**src/rtl/time_set_ctrl.sv**
```systemverilog
// Time-setting sequencer: mode/add key codes select and adjust hour/min/sec, commit loads the time counter.
// Latency: one cycle, an input sampled at edge k shows on every output after edge k. No backpressure; key codes are consumed every cycle.
// Optional macro FIELD_BLINK_EN: field_blink toggles every BLINK_HALF cycles while editing (otherwise steady 1 in edit).
module time_set_ctrl #(
    parameter int REPEAT_PERIOD = 4,
    parameter int TIMEOUT       = 20,
    parameter int BLINK_HALF    = 8
) (
    input  logic       clk,
    input  logic       reset_n,
    input  logic [2:0] mode_select,
    input  logic [2:0] add_select,
    input  logic [4:0] cur_hour,
    input  logic [5:0] cur_min,
    input  logic [5:0] cur_sec,
    output logic [4:0] set_hour,
    output logic [5:0] set_min,
    output logic [5:0] set_sec,
    output logic       time_load,
    output logic       run_en,
    output logic [1:0] edit_field,
    output logic       field_blink
);

    localparam int RW = $clog2(REPEAT_PERIOD + 1);
    localparam int TW = $clog2(TIMEOUT + 1);
    localparam logic [RW-1:0] REP_LAST = RW'(REPEAT_PERIOD - 1);
    localparam logic [TW-1:0] TMO_LAST = TW'(TIMEOUT - 1);

    if (REPEAT_PERIOD < 1 || TIMEOUT < 2 || BLINK_HALF < 1) begin : g_param_check
        $error("time_set_ctrl: REPEAT_PERIOD>=1, TIMEOUT>=2, BLINK_HALF>=1 required");
    end

    // Encoding doubles as the edit_field value.
    typedef enum logic [1:0] {
        RUN       = 2'd0,
        EDIT_HOUR = 2'd1,
        EDIT_MIN  = 2'd2,
        EDIT_SEC  = 2'd3
    } state_t;

    function automatic logic [2:0] legal_code(input logic [2:0] c);
        return (c == 3'b001 || c == 3'b010 || c == 3'b100) ? c : 3'b000;
    endfunction

    state_t          state_q, state_d;
    logic [2:0]      mode_code, add_code, mode_prev, add_prev;
    logic            mode_ev, add_ev, add_hold;
    logic            mode_sgl_ev, mode_dbl_ev, mode_long_ev;
    logic            add_ok, add_up, add_dn;
    logic [RW-1:0]   rep_q, rep_d;
    logic [TW-1:0]   tmo_q, tmo_d;
    logic [4:0]      set_hour_d;
    logic [5:0]      set_min_d, set_sec_d;
    logic            time_load_d, run_en_d, field_blink_d;
    logic [1:0]      edit_field_d;

    assign mode_code    = legal_code(mode_select);
    assign add_code     = legal_code(add_select);
    assign mode_ev      = (mode_code != mode_prev) && (mode_code != 3'b000);
    assign add_ev       = (add_code != add_prev) && (add_code != 3'b000);
    assign add_hold     = (add_code == 3'b100);
    assign mode_sgl_ev  = mode_ev && (mode_code == 3'b001);
    assign mode_dbl_ev  = mode_ev && (mode_code == 3'b010);
    assign mode_long_ev = mode_ev && (mode_code == 3'b100);

    // State register
    always_ff @(posedge clk or negedge reset_n) begin
        if (!reset_n) state_q <= RUN;
        else          state_q <= state_d;
    end

    // Next state: commit, abort, timeout, then field advance
    always_comb begin
        state_d = state_q;
        case (state_q)
            RUN: if (mode_long_ev) state_d = EDIT_HOUR;
            default: begin
                if (mode_dbl_ev || mode_long_ev || tmo_q == TMO_LAST) begin
                    state_d = RUN;
                end else if (mode_sgl_ev) begin
                    case (state_q)
                        EDIT_HOUR: state_d = EDIT_MIN;
                        EDIT_MIN:  state_d = EDIT_SEC;
                        default:   state_d = EDIT_HOUR;
                    endcase
                end
            end
        endcase
    end

    // Add keys only act when no mode event claimed the cycle.
    assign add_ok = (state_q != RUN) && !mode_ev && (state_d == state_q);
    assign add_up = add_ok && ((add_ev && add_code == 3'b001) || (add_hold && rep_q == '0));
    assign add_dn = add_ok && add_ev && (add_code == 3'b010);

    // Outputs and counters
    always_comb begin
        set_hour_d   = set_hour;
        set_min_d    = set_min;
        set_sec_d    = set_sec;
        time_load_d  = (state_q != RUN) && mode_dbl_ev;
        run_en_d     = (state_d == RUN);
        edit_field_d = state_d;

        if (state_q == RUN && mode_long_ev) begin
            set_hour_d = cur_hour;
            set_min_d  = cur_min;
            set_sec_d  = cur_sec;
        end else if (add_up) begin
            case (state_q)
                EDIT_HOUR: set_hour_d = (set_hour == 5'd23) ? 5'd0 : set_hour + 5'd1;
                EDIT_MIN:  set_min_d  = (set_min  == 6'd59) ? 6'd0 : set_min  + 6'd1;
                EDIT_SEC:  set_sec_d  = (set_sec  == 6'd59) ? 6'd0 : set_sec  + 6'd1;
                default: ;
            endcase
        end else if (add_dn) begin
            case (state_q)
                EDIT_HOUR: set_hour_d = (set_hour == 5'd0) ? 5'd23 : set_hour - 5'd1;
                EDIT_MIN:  set_min_d  = (set_min  == 6'd0) ? 6'd59 : set_min  - 6'd1;
                EDIT_SEC:  set_sec_d  = (set_sec  == 6'd0) ? 6'd59 : set_sec  - 6'd1;
                default: ;
            endcase
        end

        if (state_d == RUN || state_d != state_q || !add_hold) rep_d = '0;
        else if (rep_q == REP_LAST)                           rep_d = '0;
        else                                                  rep_d = rep_q + 1'b1;

        if (state_d == RUN || state_q == RUN || mode_ev || add_ev || add_hold) tmo_d = '0;
        else                                                                    tmo_d = tmo_q + 1'b1;
    end

`ifdef FIELD_BLINK_EN
    localparam int BW = $clog2(BLINK_HALF + 1);
    localparam logic [BW-1:0] BLINK_LAST = BW'(BLINK_HALF - 1);
    logic [BW-1:0] blink_q, blink_d;

    // Any visible edit restarts the blink phase so the new value is shown at once.
    always_comb begin
        blink_d       = '0;
        field_blink_d = field_blink;
        if (state_d == RUN) begin
            field_blink_d = 1'b0;
        end else if (state_d != state_q || add_up || add_dn) begin
            field_blink_d = 1'b1;
        end else if (blink_q == BLINK_LAST) begin
            field_blink_d = ~field_blink;
        end else begin
            blink_d = blink_q + 1'b1;
        end
    end

    always_ff @(posedge clk or negedge reset_n) begin
        if (!reset_n) blink_q <= '0;
        else          blink_q <= blink_d;
    end
`else
    assign field_blink_d = (state_d != RUN);
`endif

    always_ff @(posedge clk or negedge reset_n) begin
        if (!reset_n) begin
            mode_prev   <= 3'b000;
            add_prev    <= 3'b000;
            rep_q       <= '0;
            tmo_q       <= '0;
            set_hour    <= 5'd0;
            set_min     <= 6'd0;
            set_sec     <= 6'd0;
            time_load   <= 1'b0;
            run_en      <= 1'b1;
            edit_field  <= 2'd0;
            field_blink <= 1'b0;
        end else begin
            mode_prev   <= mode_code;
            add_prev    <= add_code;
            rep_q       <= rep_d;
            tmo_q       <= tmo_d;
            set_hour    <= set_hour_d;
            set_min     <= set_min_d;
            set_sec     <= set_sec_d;
            time_load   <= time_load_d;
            run_en      <= run_en_d;
            edit_field  <= edit_field_d;
            field_blink <= field_blink_d;
        end
    end

endmodule

```
**config.mk**
```make
export PLATFORM = ihp-sg13g2
export DESIGN_NAME = time_set_ctrl
export DESIGN_NICKNAME = d
export VERILOG_FILES = /design/src/rtl/time_set_ctrl.sv
export SDC_FILE = /design/constraint.sdc
export NUM_CORES = 1
export LEC_CHECK = 0
export ABC_AREA = 1
export BUFFER_PORTS_ARGS = -buffer_cell sg13g2_buf_1
export CORE_ASPECT_RATIO = 1.2
export CORE_UTILIZATION = 32
export CTS_BUF_LIST = sg13g2_buf_16
export CTS_CLUSTER_DIAMETER = 200
export DETAILED_ROUTE_END_ITERATION = 8
export SYNTH_ARGS = -nofsm -noshare
export SYNTH_HDL_FRONTEND = slang
export SYNTH_SLANG_ARGS = --single-unit
```
**constraint.sdc**
```tcl
create_clock -name clk -period 2.24 [get_ports clk]
set_input_delay 0.448 -clock clk [delete_from_list [all_inputs] [get_ports clk]]
set_output_delay 0.448 -clock clk [all_outputs]
set_load 0.02 [all_outputs]
```
==> results of run 1 <==
[cell families after synthesis]
| logic type | after synthesis | synth area share (%) |
|---|---|---|
| xor gates and xnor gates | 16 | 5.63 |
| and+or+nand+nor | 169 | 34.6 |
| AOI/OAI and AO/OA | 42 | 9.60 |
| DFF | 36 | 42.8 |
| buffers and inverters | 49 | 7.44 |
[registers in the layout, summed over array words and instances, names as in the netlist]
register,cells
time_load,1
mode_prev,3
set_min,6
set_sec,6
field_blink,1
tmo_q,5
run_en,1
set_hour,5
add_prev,3
edit_field,2
rep_q,3
[layer usage]
| layer | share of wire, % | wire length (µm) | track usage [%] |
|---|---|---|---|
| Metal2 | 55 | 4500 | 13.4 |
| Metal3 | 42 | 3390 | 8.05 |
| Metal4 | 2.7 | 217 | 0.146 |
| Metal5 | 0 | 0 | 0 |
[area by class of cell]
type	instances	area [µm²]	area share, %
multi-input combinational	227	2050	41.6
sequential	36	1760	35.7
timing repair buffer	60	443	8.97
clock buffer	9	408	8.28
inverter	43	245	4.97
clock inverter	4	21.8	0.441
[critical path, cell delays in order]
cell and delay, ns:
buf_1 0.10, nor3_2 0.18, xnor2_1 0.13, nand3_1 0.19
o21ai_1 0.09, nand2_2 0.08, nor2_2 0.14, nand2_2 0.13
buf_1 0.17, nor3_1 0.10, nand2b_1 0.10, nand3_1 0.07
nand2_1 0.04
[where the power goes]
part	switching (mW)	internal [mW]
logic	0.497	0.312
clock network	0.233	0.588
registers	0.117	1.11
total	0.847	2.01
[worst max-delay path by stage]
stage / from / endpoint / slack (ns) / cells past startpoint
global route: mode_select[2] / set_min[5] / 0.15 / 13
floorplan: mode_select[1] / set_min[3] / 0.53 / 12
CTS: mode_select[2] / set_min[5] / 0.31 / 13
finish: mode_select[2] / set_sec[5] / 0.31 / 13
detailed placement: mode_select[2] / set_sec[5] / 0.19 / 13
global placement: mode_select[2] / set_min[5] / 0.27 / 13
[cell usage after synthesis, drive strengths merged]
library cell | count | share of area [%]
a21o | 1 | 0.31
a21oi | 22 | 5.1
and2 | 1 | 0.22
and3 | 2 | 0.62
buf | 6 | 1.5
dfrbpq | 36 | 43
inv | 43 | 5.9
nand2 | 56 | 10
nand2b | 12 | 2.9
nand3 | 26 | 5.7
nand3b | 1 | 0.31
nand4 | 3 | 0.79
nor2 | 47 | 8.4
nor2b | 4 | 0.88
nor3 | 14 | 3.6
nor4 | 2 | 0.53
o21ai | 19 | 4.2
or2 | 1 | 0.22
xnor2 | 13 | 4.6
xor2 | 3 | 1.1
==> run_results.csv, run 1 <==
group,metric,value,unit
global_routing,grt_max_degree,9,
final_layout,fin_cells,379,
sta,drv_fanout,0,
die,die_area,0.0221,mm²
clock_network,ctsHtreeMaxLevel,3,
place,dp_hpwl,6.33,mm
place,io_buffers,46,
clock_network,ctsHoldBuffers,0,
worst_setup_path,crit_type,"in2reg",
worst_setup_path,worst-path-max-fanout,7,
pwr,power.density,580,mW/mm²
route,wl_per_cell,21.4,µm
synthesis,synth_area,0.00412,mm²
place,gp_congestion,0.502,
final_layout,area_growth,19.7,%
sta,timing.final.crit_share,86.1,%
worst_setup_path,crit_path_start_kind,"primary input",
global_routing,grt_pass1_wl,13.1,mm
route,drtIter0Drc,80,
die,die_h,159,µm
die,start_util,33.0,%
worst_setup_path,cp-end-kind,"register",
sta,layout_min_cycle_time,1.93,ns
synthesis,syn-instance-count,312,
clock_network,clk_pin_slew_worst_paths,0.02,ns
worst_setup_path,reg2reg_slack,0.69,ns
sta,skew,0.00697,ns
synthesis,ys_seq_area_share,42.8,%
route,post-route-drc-count,0,
synthesis,ys_warn_count,1,
pwr,p_leak,492,nW
final_layout,utilization,39.5,%
final_layout,diodes,0,
sta,final-setup-viol-count,0,
clock_network,cts_made_buffers,9,
clock_network,cts_tree,"done",
pwr,vdd_drop_max,4820,µV
sta,max_freq,519,MHz
worst_setup_path,worstPathRequired,2.28,ns
final_layout,nFillCells,820,
clock_network,clk_latency,0.16,ns
pwr,power,2.86,mW
die,num_rows,32,
synthesis,syn_nets,337,
clock_network,cts.sinks,36,
min_path,hold_path_class,"reg2reg",
sta,fin_tns_setup,0,ns
run_status,status,"completed",
clock_network,cts-resized-gates,0,
final_layout,nets,402,
route,final_antenna_net_count,0,
sta,hold_ws,0.265,ns
global_routing,grt_pass1_vias,2151,
global_routing,gr-usage-all-layers,5.23,%
place,dp_cells,366,
clock_network,cts_buffer_depth,2,
min_path,holdPathStages,1,
final_layout,drive_gt1_share,7.65,%
sta,setup_ws,0.312,ns
flow_run,max_cap_violations,0,
worst_setup_path,timing.rr.end,"set_sec[5]",
synthesis,avgSynthCellArea,13.2,µm²
global_routing,grt-ovfl-total,0,
die,chipWidth,139,µm
min_path,min_delay_worst_endpoint,"rep_q[0]",
die,io-pin-count,47,
sta,worst_pin_slew,0.367,ns
synthesis,synth_seq_cells,36,
route,firstDrtPassIters,4,
worst_setup_path,worstReg2RegStart,"mode_prev[1]",
global_routing,antenna_found_initial,0,
worst_setup_path,worstPathArrival,1.97,ns
final_layout,final_common_cell,"buf_1",
place,placed_area,0.00450,mm²
final_layout,layout_common_cells,"buf_1, nand2_1, nor2_1, inv_1, dfrbpq_1",
sta,rsz0062_at_grt,"no",
synthesis,ys_types,28,
worst_setup_path,rr_worst_depth,12,
clock_network,cts_setup_buffers,0,
place,pre_cts_slack,0.191,ns
route,vias,2093,
die,tap_cells,0,
die,core-area,0.0125,mm²
clock_network,cts_root_buffer,"buf_16",
sta,finalMaxSlewViolations,0,
final_layout,finalInstanceArea,0.00493,mm²
route,finalWirelength,8.11,mm
sta,relSlewSlack,85.4,%
sta,hold_viol_final,0,
min_path,min_from,"rep_q[0]",
route,via_per_inst,5.52,
Power figures use the tool's default switching activity.
==> run 2: changes to the inputs <==
--- a/config.mk
+++ b/config.mk
@@ -7,11 +7,14 @@
 export LEC_CHECK = 0
 export ABC_AREA = 1
 export BUFFER_PORTS_ARGS = -buffer_cell sg13g2_buf_1
+export CELL_PAD_IN_SITES_DETAIL_PLACEMENT = 1
+export CELL_PAD_IN_SITES_GLOBAL_PLACEMENT = 1
 export CORE_ASPECT_RATIO = 1.2
 export CORE_UTILIZATION = 32
 export CTS_BUF_LIST = sg13g2_buf_16
 export CTS_CLUSTER_DIAMETER = 200
 export DETAILED_ROUTE_END_ITERATION = 8
+export PLACE_DENSITY_LB_ADDON = 0.1
 export SYNTH_ARGS = -nofsm -noshare
 export SYNTH_HDL_FRONTEND = slang
 export SYNTH_SLANG_ARGS = --single-unit
==> run_results.csv, run 2 (synthesis gave the netlist of run 1 again) <==
group,metric,value,unit
final_layout,finalInstanceArea,0.00495,mm²
sta,finalMaxSlewViolations,0,
global_routing,antenna_found_initial,0,
global_routing,gr-usage-all-layers,5.82,%
pwr,power,2.85,mW
worst_setup_path,worstPathArrival,2.03,ns
pwr,intPower,2.01,mW
worst_setup_path,worst-path-max-fanout,7,
route,via_per_inst,5.54,
final_layout,nets,404,
final_layout,fin_cells,381,
sta,rsz0062_at_grt,"no",
pwr,pwr-share-seq,43.0,%
pwr,swShare,29.4,%
final_layout,layout_common_cells,"buf_1, nand2_1, nor2_1, inv_1, dfrbpq_1",
worst_setup_path,cpLargestDelayFamily,"simple AND/OR/NAND/NOR gates",
pwr,power_switching,0.839,mW
worst_setup_path,startpoint,"mode_select[1]",
sta,relSlewSlack,83.2,%
final_layout,final_common_cell,"buf_1",
worst_setup_path,slowest_stage,"nand3_1",
sta,timing.final.crit_share,88.5,%
global_routing,grt_max_degree,9,
sta,skew,0.00198,ns
die,start_util,33.0,%
sta,hold_viol_final,0,
worst_setup_path,cp-end-kind,"register",
final_layout,multiInputGateArea,0.00205,mm²
sta,max_freq,504,MHz
sta,final-setup-viol-count,0,
sta,layout_min_cycle_time,1.98,ns
worst_setup_path,crit_path_start_kind,"primary input",
clock_network,cts-resized-gates,0,
run_status,status,"completed",
clock_network,cts_buffer_depth,2,
pwr,power.density,576,mW/mm²
clock_network,cts_setup_buffers,0,
sta,worst_pin_slew,0.420,ns
sta,drv_fanout,0,
route,vias,2112,
worst_setup_path,worstReg2RegStart,"mode_prev[1]",
worst_setup_path,worstPathRequired,2.28,ns
clock_network,clk_latency,0.16,ns
die,num_rows,32,
die,io-pin-count,47,
flow_run,max_cap_violations,0,
place,dp_hpwl,7.12,mm
worst_setup_path,worstPathCellList,"buf_1, nor3_2, xnor2_1, nand3_1, o21ai_1, nand2_2, nor2_2, nand2_2, buf_1, o21ai_1, a21oi_1, nand2b_1, nand2_1",
clock_network,ctsHoldBuffers,0,
pwr,clkPwrFrac,28.5,%
min_path,min_from,"rep_q[0]",
place,gp_congestion,0.487,
route,wl_per_cell,23.0,µm
place,io_buffers,46,
pwr,p_leak,456,nW
worst_setup_path,crit_type,"in2reg",
clock_network,cts_made_buffers,9,
place,dp_cells,368,
final_layout,nFillCells,942,
place,placed_area,0.00452,mm²
clock_network,ctsHtreeMaxLevel,3,
route,post-route-drc-count,0,
final_layout,seqCellArea,0.00176,mm²
final_layout,diodes,0,
global_routing,grt_pass1_vias,2313,
worst_setup_path,max_stage_delay,0.19,ns
die,chipWidth,139,µm
clock_network,cts.sinks,36,
worst_setup_path,worst-path-buf-inv,2,
route,final_antenna_net_count,0,
die,die_area,0.0221,mm²
final_layout,drive_gt1_share,7.35,%
die,core-area,0.0125,mm²
clock_network,cts_root_buffer,"buf_16",
clock_network,clk_pin_slew_worst_paths,0.02,ns
route,finalWirelength,8.77,mm
global_routing,grt_pass1_wl,14.5,mm
min_path,hold_path_class,"reg2reg",
route,drtIter0Drc,72,
global_routing,grt-ovfl-total,0,
route,firstDrtPassIters,4,
pwr,p_comb_share,28.5,%
sta,fin_tns_setup,0,ns
die,tap_cells,0,
final_layout,area_growth,20.1,%
pwr,vdd_drop_max,4760,µV
die,die_h,159,µm
clock_network,cts_tree,"done",
final_layout,top_regs,"set_min (6), set_sec (6)",
==> run 2: final timing paths <==
path | endpoint | slack [ns] | depth (start not counted)
max in group asynchronous | tmo_q[4] | 1.17 | 3
worst min-delay path | rep_q[0] | 0.27 | 1
worst max-delay path | set_hour[3] | 0.26 | 13
worst min register to register | rep_q[0] | 0.27 | 1
worst max register to register | set_hour[3] | 0.62 | 12
min in group asynchronous | set_sec[3] | 0.58 | 1
==> run 2: final cells by class <==
class | count | share of cell area (%)
Multi-Input combinational cell | 227 | 41.4
Sequential cell | 36 | 35.6
Timing Repair Buffer | 62 | 9.31
Clock buffer | 9 | 8.24
Inverter | 43 | 4.95
Clock inverter | 4 | 0.440
==> run 2: per-layer routing <==
metal,wire (µm),up-vias,GRT usage [%]
Metal5,0,-,0
Metal4,31,0,0
Metal3,3810,8,9.03
Metal2,4930,943,15.0
Metal1,-,1161,-
==> run 2: metrics by stage <==
step / hold slack (ns) / util, % / worst slack, ns
final: 0.267 / 39.7 / 0.257
after global routing: 0.280 / 39.7 / 0.0628
after CTS: 0.269 / 39.7 / 0.275
after detailed placement: 0.262 / 36.2 / 0.109
after global placement: 0.260 / 36.2 / 0.194
after floorplan: 0.243 / - / 0.529
==> run 2: worst register-to-register path, delay by kind of cell, from the launching register on <==
family                 cells  stage delay (ns)
and+or+nand+nor            8             0.83
AOI/OAI and AO/OA          3             0.33
DFF                        1             0.18
buffers and inverters      1             0.15
==> run 2: power groups by stage <==
stage	Clock, mW	Combinational (mW)	Sequential, mW
2_1_floorplan	0	0.508	1.30
3_3_place_gp	0	0.820	1.24
3_5_place_dp	0	0.822	1.24
4_1_cts	0.828	0.828	1.23
5_1_grt	0.862	0.931	1.25
6_report	0.814	0.813	1.23
==> run 3: changes to the inputs <==
--- a/config.mk
+++ b/config.mk
@@ -10,11 +10,12 @@
 export CELL_PAD_IN_SITES_DETAIL_PLACEMENT = 1
 export CELL_PAD_IN_SITES_GLOBAL_PLACEMENT = 1
 export CORE_ASPECT_RATIO = 1.2
-export CORE_UTILIZATION = 32
+export CORE_UTILIZATION = 40
 export CTS_BUF_LIST = sg13g2_buf_16
 export CTS_CLUSTER_DIAMETER = 200
 export DETAILED_ROUTE_END_ITERATION = 8
 export PLACE_DENSITY_LB_ADDON = 0.1
+export SETUP_SLACK_MARGIN = 0.1
 export SYNTH_ARGS = -nofsm -noshare
 export SYNTH_HDL_FRONTEND = slang
 export SYNTH_SLANG_ARGS = --single-unit
==> run_results.csv, run 3 (synthesis gave the netlist of run 1 again) <==
group,metric,value,unit
final_layout,final_common_cell,"buf_1",
die,die_area,0.0187,mm²
clock_network,cts_buffer_depth,2,
die,chipWidth,128,µm
route,wl_metal2,5.00,mm
final_layout,drive_gt1_share,7.07,%
global_routing,antenna_found_initial,0,
global_routing,gr-usage-all-layers,6.78,%
clock_network,cts_setup_buffers,0,
sta,finalMaxSlewViolations,0,
route,route.metal4.wl,26,µm
worst_setup_path,startpoint,"mode_select[2]",
place,gp_congestion,0.509,
final_layout,nets,405,
sta,rsz0062_at_grt,"no",
final_layout,nFillCells,764,
sta,layout_min_cycle_time,1.96,ns
worst_setup_path,worstPathRequired,2.29,ns
flow_run,max_cap_violations,0,
pwr,vdd_drop_max,5060,µV
clock_network,cts_made_buffers,9,
clock_network,cts_root_buffer,"buf_16",
final_layout,multiInputGateArea,0.00205,mm²
route,finalWirelength,8.53,mm
die,tap_cells,0,
global_routing,grt_pass1_wl,13.9,mm
worst_setup_path,worstPathArrival,2.00,ns
pwr,power.density,575,mW/mm²
sta,hold_viol_final,0,
clock_network,ctsHtreeMaxLevel,3,
clock_network,cts_tree,"done",
sta,worst_pin_slew,0.423,ns
sta,fin_tns_setup,0,ns
route,post-route-drc-count,0,
worst_setup_path,crit_path_start_kind,"primary input",
sta,max_freq,511,MHz
die,core-area,0.0101,mm²
worst_setup_path,worstReg2RegStart,"mode_prev[1]",
sta,hold_ws,0.262,ns
final_layout,utilization,49.0,%
die,start_util,40.8,%
run_status,status,"completed",
pwr,p_leak,304,nW
worst_setup_path,cp-end-kind,"register",
min_path,min_from,"rep_q[0]",
sta,timing.final.crit_share,87.4,%
place,io_buffers,46,
clock_network,clk_latency,0.16,ns
final_layout,layout_common_cells,"buf_1, nand2_1, nor2_1, inv_1, dfrbpq_1",
worst_setup_path,crit_type,"in2reg",
route,via_per_inst,5.45,
global_routing,grt-ovfl-total,0,
global_routing,grt_max_degree,9,
final_layout,diodes,0,
sta,final-setup-viol-count,0,
pwr,power,2.85,mW
route,vias,2081,
clock_network,cts-resized-gates,0,
final_layout,area_growth,20.1,%
route,firstDrtPassIters,4,
clock_network,cts.sinks,36,
sta,skew,0.00204,ns
clock_network,clk_pin_slew_worst_paths,0.02,ns
route,metal3_length,3.51,mm
global_routing,grt_pass1_vias,2215,
min_path,hold_path_class,"reg2reg",
route,highest_layer,"Metal4",
route,wl_per_cell,22.3,µm
sta,relSlewSlack,83.1,%
final_layout,seqCellArea,0.00176,mm²
die,die_h,146,µm
route,final_antenna_net_count,0,
clock_network,ctsHoldBuffers,0,
die,io-pin-count,47,
die,num_rows,29,
worst_setup_path,worst-path-max-fanout,7,
final_layout,top_regs,"set_min (6), set_sec (6)",
route,drtIter0Drc,105,
place,dp_hpwl,6.78,mm
sta,drv_fanout,0,
-- run 3: final timing paths --
check / endpoint / slack [ns] / depth (start not counted)
setup / recovery: set_sec[5] / 0.28 / 13
hold / removal: rep_q[0] / 0.26 / 1
setup reg to reg: set_sec[5] / 0.62 / 12
hold reg to reg: rep_q[0] / 0.26 / 1
max in group asynchronous: set_min[2] / 1.09 / 3
min in group asynchronous: set_sec[2] / 0.63 / 1
-- run 3: layer usage --
metal	vias up	GRT usage, %
Metal1	1168	-
Metal4	0	0.0744
Metal5	-	0
Metal3	6	9.87
Metal2	907	18.0
-- run 3: final cells by class --
cell class / instances / share of cell area [%]
clock buffer: 9 / 8.24
clock inverter: 4 / 0.440
inverter: 43 / 4.95
multi-input combinational: 227 / 41.4
sequential: 36 / 35.6
timing repair buffer: 63 / 9.31
-- run 3: metrics by stage --
stage                     worst slack, ns  std cells  area, µm²
after global placement              0.190        369       4520
after CTS                           0.273        382       4950
after global routing                0.146        382       4950
after floorplan                     0.529        312       4120
after detailed placement            0.137        369       4520
final                               0.283        382       4950
-- run 3: critical path: stages --
cell,delay (ns)
buf_1,0.10
nor3_2,0.14
xnor2_1,0.12
nand3_1,0.19
o21ai_1,0.10
nand2_2,0.08
nor2_2,0.14
nand2_2,0.18
buf_1,0.20
nor3_1,0.11
nand2b_1,0.10
nand3_1,0.07
nand2_1,0.04
-- run 3: power by group --
part | internal [mW] | switching, mW
registers | 1.11 | 0.113
clock network | 0.588 | 0.224
logic | 0.312 | 0.498
total | 2.01 | 0.836
